[src/rtl/aes_osched_pkg.sv]
// Shared types and constants for the AES output scheduler.
// Optional feature macro OSCHED_PARITY_EN is consumed by aes_output_scheduler.
package aes_osched_pkg;

  typedef enum logic [1:0] {
    StIdle = 2'd0,
    StSend = 2'd1,
    StDone = 2'd2,
    StGap  = 2'd3
  } osched_state_e;

  localparam logic Lane0 = 1'b0;
  localparam logic Lane1 = 1'b1;

  localparam int unsigned BlockW = 128;

endpackage

[src/rtl/osched_hold_reg.sv]
// Per-lane capture register: latches one block on a valid/ready accept and
// holds it until the scheduler clears it on the grant edge.
module osched_hold_reg #(
  parameter int unsigned Width = 128
) (
  input  logic             clk_i,
  input  logic             rst_i,
  input  logic             valid_i,
  input  logic [Width-1:0] block_i,
  input  logic             clear_i,
  output logic             ready_o,
  output logic             full_o,
  output logic [Width-1:0] data_o
);

  logic             full_d, full_q;
  logic [Width-1:0] data_d, data_q;

  always_comb begin
    full_d = full_q;
    data_d = data_q;
    if (clear_i) begin
      full_d = 1'b0;
    end
    // Accept and clear are exclusive: accept needs empty, clear needs full.
    if (valid_i && !full_q) begin
      full_d = 1'b1;
      data_d = block_i;
    end
  end

  always_ff @(posedge clk_i or posedge rst_i) begin
    if (rst_i) begin
      full_q <= 1'b0;
      data_q <= '0;
    end else begin
      full_q <= full_d;
      data_q <= data_d;
    end
  end

  assign ready_o = ~full_q;
  assign full_o  = full_q;
  assign data_o  = data_q;

endmodule

[src/rtl/aes_output_scheduler.sv]
// Round-robin arbiter and MSB-first byte serialiser for two AES lanes.
// Define OSCHED_PARITY_EN to add the odd-parity output data_par.
module aes_output_scheduler
  import aes_osched_pkg::*;
#(
  parameter int unsigned BYTES      = BlockW / 8,
  parameter int unsigned GAP_CYCLES = 1
) (
  input  logic               clk,
  input  logic               rst_,
  input  logic [1:0]         req_valid,
  input  logic [8*BYTES-1:0] req_block_0,
  input  logic [8*BYTES-1:0] req_block_1,
  output logic [1:0]         req_ready,
  output logic [7:0]         data_out,
  output logic               data_ok,
  input  logic               out_ready,
  output logic               out_lane,
  output logic               block_done
`ifdef OSCHED_PARITY_EN
  ,
  output logic               data_par
`endif
);

  localparam int unsigned BW   = 8 * BYTES;
  localparam int unsigned CntW = (BYTES > 1) ? $clog2(BYTES) : 1;
  localparam logic [CntW-1:0] CntLast = CntW'(BYTES - 1);
  localparam logic [2:0]      GapLast = 3'(GAP_CYCLES - 1);

  osched_state_e   state_d, state_q;
  logic [BW-1:0]   shift_d, shift_q;
  logic [CntW-1:0] cnt_d, cnt_q;
  logic [2:0]      gap_d, gap_q;
  logic            out_lane_d, out_lane_q;
  logic            rr_last_d, rr_last_q;

  logic [1:0]    hold_full, hold_clear;
  logic [BW-1:0] hold_data_0, hold_data_1;
  logic          grant_lane;

  osched_hold_reg #(.Width(BW)) u_hold_0 (
    .clk_i   (clk),
    .rst_i   (rst_),
    .valid_i (req_valid[0]),
    .block_i (req_block_0),
    .clear_i (hold_clear[0]),
    .ready_o (req_ready[0]),
    .full_o  (hold_full[0]),
    .data_o  (hold_data_0)
  );

  osched_hold_reg #(.Width(BW)) u_hold_1 (
    .clk_i   (clk),
    .rst_i   (rst_),
    .valid_i (req_valid[1]),
    .block_i (req_block_1),
    .clear_i (hold_clear[1]),
    .ready_o (req_ready[1]),
    .full_o  (hold_full[1]),
    .data_o  (hold_data_1)
  );

  // Both full: the lane not served last wins; otherwise whichever is full.
  always_comb begin
    if (&hold_full) begin
      grant_lane = ~rr_last_q;
    end else begin
      grant_lane = hold_full[1] ? Lane1 : Lane0;
    end
  end

  always_comb begin
    state_d    = state_q;
    shift_d    = shift_q;
    cnt_d      = cnt_q;
    gap_d      = gap_q;
    out_lane_d = out_lane_q;
    rr_last_d  = rr_last_q;
    hold_clear = 2'b00;
    unique case (state_q)
      StIdle: begin
        if (|hold_full) begin
          shift_d                = (grant_lane == Lane1) ? hold_data_1 : hold_data_0;
          hold_clear[grant_lane] = 1'b1;
          cnt_d                  = '0;
          out_lane_d             = grant_lane;
          rr_last_d              = grant_lane;
          state_d                = StSend;
        end
      end
      StSend: begin
        if (out_ready) begin
          shift_d = {shift_q[BW-9:0], 8'h00};
          cnt_d   = cnt_q + 1'b1;
          if (cnt_q == CntLast) begin
            state_d = StDone;
          end
        end
      end
      StDone: begin
        gap_d   = '0;
        state_d = (GAP_CYCLES > 0) ? StGap : StIdle;
      end
      StGap: begin
        gap_d = gap_q + 1'b1;
        if (gap_q == GapLast) begin
          state_d = StIdle;
        end
      end
      default: state_d = StIdle;
    endcase
  end

  always_ff @(posedge clk or posedge rst_) begin
    if (rst_) begin
      state_q    <= StIdle;
      shift_q    <= '0;
      cnt_q      <= '0;
      gap_q      <= '0;
      out_lane_q <= 1'b0;
      rr_last_q  <= 1'b1;
    end else begin
      state_q    <= state_d;
      shift_q    <= shift_d;
      cnt_q      <= cnt_d;
      gap_q      <= gap_d;
      out_lane_q <= out_lane_d;
      rr_last_q  <= rr_last_d;
    end
  end

  assign data_ok    = (state_q == StSend);
  assign data_out   = data_ok ? shift_q[BW-1 -: 8] : 8'h00;
  assign block_done = (state_q == StDone);
  assign out_lane   = out_lane_q;

`ifdef OSCHED_PARITY_EN
  assign data_par = data_ok ? ~^data_out : 1'b0;
`endif

endmodule

[config.mk]
export PLATFORM = asap7
export DESIGN_NAME = aes_output_scheduler
export DESIGN_NICKNAME = d
export VERILOG_FILES = /design/src/rtl/aes_osched_pkg.sv /design/src/rtl/osched_hold_reg.sv /design/src/rtl/aes_output_scheduler.sv
export SDC_FILE = /design/constraint.sdc
export NUM_CORES = 1
export LEC_CHECK = 0
export BUFFER_PORTS_ARGS = -buffer_cell BUFx2_ASAP7_75t_R
export CAP_MARGIN = 40
export CORE_MARGIN = 2
export CORE_UTILIZATION = 55
export CORNER = TC
export CTS_CLUSTER_SIZE = 25
export DETAILED_ROUTE_END_ITERATION = 6
export GPL_TIMING_DRIVEN = 0
export HOLD_SLACK_MARGIN = 3.0
export PLACE_DENSITY = 0.84
export SLEW_MARGIN = 40
export SYNTH_ARGS = -nofsm -noshare
export SYNTH_HDL_FRONTEND = slang
export SYNTH_SLANG_ARGS = --single-unit
export TNS_END_PERCENT = 5
[constraint.sdc]
# times in ps, capacitances in fF
create_clock -name clk -period 3290 [get_ports clk]
set_input_delay 164.5 -clock clk [delete_from_list [all_inputs] [get_ports clk]]
set_output_delay 164.5 -clock clk [all_outputs]
set_load 2 [all_outputs]
# After elaboration in Yosys (flattened, before gate mapping)
# Index checks and enable logic that the tools add are counted.
[word_totals]
ff_bits = 397
output_inout_bits = 13
wordCells = 65
[op_classes]
addsub = 2
n_lt_le_gt_ge = 2
eq_ne = 8
muxes = 24
bitwise_logic = 3
n_reduce_logical = 16
[op_table]
columns = ["cell", "count"]
rows = [
  ["$mux 128", 3],
  ["$pmux 128 s2", 1],
  ["$mux 2", 6],
  ["$mux 4", 2],
  ["$mux 8", 1],
  ["$pmux 2 s4", 1],
  ["$pmux 4 s2", 1],
  ["$reduce_bool 2->1", 4],
  ["$mux 1", 7],
  ["$pmux 3 s2", 1],
  ["$add 4x1->4 const B", 1],
  ["$eq 2x2->1 const B", 2],
  ["$eq 4x4->1 const B", 1],
  ["$ne 2x1->1 const B", 2],
  ["$ne 2x2->1 const B", 2],
  ["$reduce_and 2->1", 2],
  ["$reduce_and 4->1", 1],
  ["$add 3x1->3 const B", 1],
  ["$logic_and 1x1->1", 3],
  ["$logic_not 3->1", 1],
  ["$not 1->1", 3],
  ["$reduce_and 3->1", 1],
  ["$eq 2x1->1 const B", 1],
  ["$logic_not 1->1", 2],
  ["other kinds (5)", 5],
]

# Longest topological paths before layout
# Gate-level depths: netlist (run 1).
[depth]
depth_word = 10
depth_mapped = 7
depth_no_buf = 5

# Hierarchy
# Synthesis (run 1) repeated with hierarchy kept, for this count alone.
[unflattened]
cells_unflattened = 1997
hier_area_um2 = 296.922
[by_module_without_submodules]
columns = ["module", "instances", "cells_per_inst", "area_each_um2", "seq_area_each_um2"]
rows = [
  ["osched_hold_reg", 2, 546, 82.202, 48.901],
  ["aes_output_scheduler", 1, 905, 132.518, 52.692],
]

# Least setup slack after synthesis (run 1)
# OpenSTA, ideal clock, no wires.
[synth_path]
kind = "register -> output"
start = "register state_q[1]"
end = "output block_done"
t_arrival_ps = 172.3
path_slack_ps = 2953.2
path_stages_with_launch = 5
path_buffers = 2
path_cell_list = "DFFASRHQNx1 -> BUFx3 -> INVx1 -> BUFx2 -> AND2x2"
[synth_via]
elab_chain_len = 1
[synth_lines]
columns = ["element", "line_no", "source"]
rows = [
  ["from (decl)", "aes_output_scheduler.sv:31", "osched_state_e state_d, state_q;"],
  ["from (signal assigned)", "aes_output_scheduler.sv:117", "state_q <= StIdle;"],
  ["from (signal assigned)", "aes_output_scheduler.sv:124", "state_q <= state_d;"],
  ["$eq 2x2->1", "aes_output_scheduler.sv:135", "assign block_done = (state_q == StDone);"],
  ["to (decl)", "aes_output_scheduler.sv:19", "output logic block_done"],
]
# No other way between the ends.

# Final worst setup path (run 1)
# Ends and elaborated chain as after synthesis.

==> results of run 1 <==
-- how the worst min path moves through the flow --
| stage | startpoint | to |
|---|---|---|
| after CTS | shift_q[42]$_DFFE_PP0P_ | shift_q[42]$_DFFE_PP0P_ |
| final | shift_q[10]$_DFFE_PP0P_ | shift_q[10]$_DFFE_PP0P_ |
| after global placement | shift_q[36]$_DFFE_PP0P_ | shift_q[36]$_DFFE_PP0P_ |
| after global routing | shift_q[36]$_DFFE_PP0P_ | shift_q[36]$_DFFE_PP0P_ |
| after floorplan | shift_q[57]$_DFFE_PP0P_ | shift_q[57]$_DFFE_PP0P_ |
| after detailed placement | shift_q[42]$_DFFE_PP0P_ | shift_q[42]$_DFFE_PP0P_ |
-- cell usage after synthesis --
master and n:
NOR2x2 2, AO222x2 62, BUFx6f 11, AO32x1 9, INVx3 1, OA211x2 60
OAI22x1 61, OAI21x1 66, AND2x2 2, INVx1 88, BUFx3 20, TIEHIx1 1
OR2x2 2, NAND2x1 279, DFFASRHQNx1 397, AND4x1 1, NOR2x1 3, BUFx4 2
OA21x2 378, NAND3x1 1, AND3x1 13, NAND2x2 1, BUFx4f 1, AO21x1 63
OA22x2 1, BUFx2 142, OR3x1 122
-- critical path: stages (launching register included) --
cell,delay [ps]
DFFASRHQNx1,62
BUFx3,33
INVx1,35
BUFx2,43
AND2x2,27
BUFx2,22
-- sequential cells by signal, indices dropped and copies added (netlist names) --
| signal | flops |
|---|---|
| out_lane | 1 |
| u_hold_0.data_o | 128 |
| cnt_q | 4 |
| gap_q | 3 |
| u_hold_1.full_o | 1 |
| shift_q | 128 |
| state_q | 2 |
| u_hold_0.full_o | 1 |
| rr_last_q | 1 |
| u_hold_1.data_o | 128 |
-- kinds of logic (layout without fill, tap and decap cells) --
kind of cell | count (synthesis) | after routing
AO/OA/AOI/OAI | 700 | 700
buffers and inverters | 265 | 590
flip-flops | 397 | 397
other | 1 | 397
AND/OR/NAND/NOR | 426 | 426
-- stage by stage --
step                total power (uW)  cell area [sq um]
floorplan                        613                303
global placement                 665                328
detailed placement               668                331
CTS                              771                341
global route                     796                341
finish                           774                341
-- where the power goes --
| part | total, uW | switching [uW] | leakage, uW | internal, uW |
|---|---|---|---|---|
| Sequential | 290 | 49.1 | 0.0721 | 241 |
| Clock | 105 | 52.0 | 0.0136 | 52.9 |
| Combinational | 379 | 183 | 0.147 | 195 |
| Total | 774 | 284 | 0.233 | 489 |
-- routing by layer --
metal | global-route usage (%) | vias to the layer above | routed length, microns
M1 | - | 7292 | -
M2 | 27.8 | 11600 | 2360
M3 | 21.9 | 1982 | 3320
M4 | 3.61 | 249 | 1120
M5 | 3.79 | 2 | 374
M6 | 0 | 0 | 1
M7 | 0 | - | 0
-- area by class of cell --
class                           instances  area (sq um)
Fill cell                            2450           169
Sequential cell                       397           150
Multi-Input combinational cell       1126           117
Timing Repair Buffer                  284          23.4
Tie cell                              397          17.4
Buffer                                176          14.0
Clock buffer                           30          8.05
Tap cell                              166          4.84
Inverter                               89          3.97
Clock inverter                         11          1.20
==> flow_summary.json, run 1 <==
{
  "status": "completed",
  "drtAntennaViolNets": 0,
  "ios": 274,
  "grt_usage_pct": 11.5,
  "synth-xor-area-share_pct": 0,
  "vias_per_cell": 7.88,
  "yosysTopAreaCellShare_pct": 52.7,
  "layout-drive-gt1-share_pct": 40.3,
  "hpwl_mm": 5.47,
  "period_minus_slack_ps": 482,
  "synth_comb_area_leader": "compound AO/OA/AOI/OAI gates",
  "final_max_slew_viol_count": 0,
  "wl_per_cell_microns": 2.68,
  "dp_cells": 2635,
  "tns_ps": 0,
  "htree_levels": 1,
  "r2r-end": "shift_q[82]$_DFFE_PP0P_",
  "yosys.area_share.simple_pct": 13.1,
  "reg2reg_setup_slack_ps": 2989,
  "endpoint_kind": "primary output",
  "cp_data_arrival_time_ps": 317,
  "crit_type": "reg -> out",
  "cts-resized-gates": 0,
  "relSlewSlack_pct": 70.8,
  "worstMarginPinSlew_ps": 93.4,
  "final_cells": 2676,
  "power_density_nw_per_um2": 2270,
  "clk_latency_ps": 94,
  "yosys.area_share.adder_pct": 0,
  "clk_pin_slew_ps": 17,
  "fmax_mhz": 2070,
  "initial_utilization_pct": 56.1,
  "period_share_pct": 14.6,
  "fin_util_pct": 66.9,
  "dieArea_sq_um": 718,
  "dpl_worst_slack_ps": 2910,
  "ys_seq_elements": 397,
  "die_x_microns": 26.8,
  "rr_startpoint": "rr_last_q$_DFFE_PP1P_",
  "gr-total-overflow": 0,
  "cts_buffers": 23,
  "cts.path.max_buffers": 3,
  "final_cell_mix": "BUFx2 (417), DFFASRHQNx1 (397), TIEHIx1 (397)",
  "synth-compound-area-share_pct": 27.9,
  "grt_pass1_vias": 18600,
  "rsz0062_at_grt": "false",
  "clock_skew_ps": 9.62,
  "setup_viol_count_final": 0,
  "grt_pass1_wl_mm": 10.8,
  "yosysWarnings": 1,
  "worstSetupEndpoint": "block_done",
  "ys_seq_area_share_pct": 52.7,
  "num_rows": 83,
  "core_region_area_sq_um": 509,
  "final_common_cell": "BUFx2",
  "place.gp.congestion": 0.586,
  "syn_area_per_cell_sq_um": 0.160,
  "crit_path_max_fanout": 10,
  "grt_max_degree": 40,
  "antennaDiodeCount": 0,
  "maxCapViolCount": 0,
  "drtIter0Drc": 667,
  "cts_tree": "built",
  "vias": 21100,
  "critical_path_required_ps": 3126,
  "reg2regPathDepth": 6,
  "wl_mm": 7.17,
  "ctsHoldBuffers": 0,
  "min_path_type": "reg -> reg",
  "port_buffers": 273,
  "cts.sinks": 397,
  "leakagePower_uw": 0.233,
  "synth_cell_types": 27,
  "fin_ws_ps": 2808,
  "synthTopCellsByArea": "DFFASRHQNx1 (53%), OA21x2 (14%), NAND2x1 (8.5%), AO222x2 (3.8%), OR3x1 (3.7%)",
  "nNetsFinal": 2755,
  "syn-instance-count": 1789,
  "firstDrtPassIters": 4,
  "ir_worst_vdd_uv": 1000,
  "hold_viol": 0,
  "yosys.area.top_type": "DFFASRHQNx1",
  "cts_root_buf": "BUFx8",
  "startpoint": "state_q[1]$_DFFE_PP0P_",
  "syn_to_final_growth_pct": 19.2,
  "drc": 0,
  "whs_path_depth": 1,
  "post-cts-setup-buffers": 0,
  "die_h_microns": 26.8,
  "synth_area_sq_um": 286,
  "whs_ps": 56.5,
  "setup.worst_path.start_class": "flip-flop"
}
Note: power is estimated with default switching activity, not from simulation.
==> inputs of run 2 (changes only) <==
--- a/config.mk
+++ b/config.mk
@@ -8,7 +8,7 @@
 export BUFFER_PORTS_ARGS = -buffer_cell BUFx2_ASAP7_75t_R
 export CAP_MARGIN = 40
 export CORE_MARGIN = 2
-export CORE_UTILIZATION = 55
+export CORE_UTILIZATION = 53
 export CORNER = TC
 export CTS_CLUSTER_SIZE = 25
 export DETAILED_ROUTE_END_ITERATION = 6
==> constraint.sdc (replaced) <==
# times in ps, capacitances in fF
create_clock -name clk -period 400 [get_ports clk]
set_input_delay 20 -clock clk [delete_from_list [all_inputs] [get_ports clk]]
set_output_delay 20 -clock clk [all_outputs]
set_load 2 [all_outputs]
==> run 2 against run 1 <==
Net effect: final cell count grew 38%; worst setup slack worse by 2700 ps; largest cell class unchanged; global-route usage rose by 1.1 points; sequential share of layout area is 7.9 points lower.
==> flow_summary.json, run 2 (synthesis gave the netlist of run 1 again) <==
{
  "status": "completed",
  "cts.sinks": 397,
  "port_buffers": 273,
  "tns_ps": 0,
  "setup.worst_path.start_class": "flip-flop",
  "ir_worst_vdd_uv": 6240,
  "period_share_pct": 84.3,
  "cp_data_arrival_time_ps": 317,
  "clk_pin_slew_ps": 18,
  "startpoint": "state_q[1]$_DFFE_PP0P_",
  "vias_per_cell": 7.43,
  "antennaDiodeCount": 0,
  "wl_mm": 9.69,
  "drtIter0Drc": 775,
  "critical_path_required_ps": 380,
  "hpwl_mm": 5.43,
  "drtAntennaViolNets": 0,
  "worstMarginPinSlew_ps": 213,
  "layout-drive-gt1-share_pct": 57.6,
  "syn_to_final_growth_pct": 45.1,
  "endpoint_kind": "primary output",
  "cts_buffers": 23,
  "core_region_area_sq_um": 532,
  "fin_ws_ps": 62.7,
  "rr_startpoint": "u_hold_0.full_o$_DFFE_PP0P_",
  "wl_per_cell_microns": 2.62,
  "cts.path.max_buffers": 3,
  "ios": 274,
  "dieArea_sq_um": 741,
  "setup_viol_count_final": 0,
  "htree_levels": 1,
  "rsz0062_at_grt": "false",
  "relSlewSlack_pct": 33.4,
  "leakagePower_uw": 0.303,
  "min_path_type": "in -> async",
  "maxCapViolCount": 0,
  "clk_latency_ps": 96,
  "crit_path_max_fanout": 10,
  "post-cts-setup-buffers": 0,
  "final_common_cell": "BUFx2",
  "grt_max_degree": 99,
  "clock_skew_ps": 10.3,
  "die_x_microns": 27.2,
  "vias": 27500,
  "power_density_nw_per_um2": 17200,
  "nNetsFinal": 3780,
  "crit_type": "reg -> out",
  "grt_pass1_vias": 21500,
  "gr-total-overflow": 0,
  "cts_root_buf": "BUFx8",
  "num_rows": 85,
  "fmax_mhz": 2970,
  "hold_viol": 0,
  "initial_utilization_pct": 53.7,
  "dpl_worst_slack_ps": 107,
  "drc": 0,
  "cts_tree": "built",
  "place.gp.congestion": 0.586,
  "final_cell_mix": "BUFx2 (1448), DFFASRHQNx1 (397), TIEHIx1 (397)",
  "firstDrtPassIters": 5,
  "period_minus_slack_ps": 337,
  "die_h_microns": 27.2,
  "ctsHoldBuffers": 535,
  "final_max_slew_viol_count": 0,
  "grt_pass1_wl_mm": 12.1,
  "grt_usage_pct": 12.6
}
-- run 2: changes by cell type in the layout (fill, tap and decap cells not counted) --
cell / change
BUFx8: +4
CKINVDCx14: +1
INVx6: -1
INVx4: -2
BUFx2: +1031
BUFx24: +4
INVx5: -1
CKINVDCx5p33: -1
BUFx16f: -11
-- run 2: worst paths after layout --
kind	end	depth (start not counted)	slack [ps]
setup reg to reg	u_hold_0.data_o[53]$_DFFE_PP0P_	7	91
min in group clk	u_hold_0.data_o[82]$_DFFE_PP0P_	6	13
hold reg to reg	shift_q[13]$_DFFE_PP0P_	1	57
max in group asynchronous	rr_last_q$_DFFE_PP1P_	8	149
setup / recovery	block_done	5	63
hold / removal	u_hold_1.data_o[45]$_DFFE_PP0P_	6	12
-- run 2: cell type report --
class	instances	area (sq um)
timing repair buffer	1309	97.0
buffer	176	14.0
sequential	397	150
tap	170	4.96
fill	1980	117
clock inverter	7	0.569
tie	397	17.4
multi-input combinational	1126	117
clock buffer	33	8.57
inverter	89	4.29
-- run 2: layer usage --
layer	vias to the layer above	track usage [%]	wire [microns]
M1	9341	-	-
M2	14600	28.7	2670
M3	3147	26.3	5030
M4	397	3.83	1500
M5	4	3.02	489
M6	0	0.0250	4
M7	-	0	0
-- run 2: power breakdown --
group | switching [uW] | total (uW) | leakage [uW] | internal (uW)
clock | 427 | 881 | 0.0138 | 454
combinational | 1770 | 3820 | 0.217 | 2040
sequential | 437 | 2420 | 0.0721 | 1980
-- run 2: metrics by stage --
step	total power, uW	cells	util (%)	hold WS [ps]	area [sq um]
floorplan	5020	2185	-	25.0	303
global placement	5440	2628	61.7	46.1	328
detailed placement	5490	2632	62.1	44.0	330
CTS	6710	3207	71.2	-54.1	378
global route	7270	3704	78.0	10.5	415
finish	7120	3704	78.0	12.5	415
-- run 2: critical path, cell delays in order (launching register included) --
cell	delay (ps)
DFFASRHQNx1	62
BUFx3	33
INVx1	36
BUFx2	43
AND2x2	27
BUFx2	22
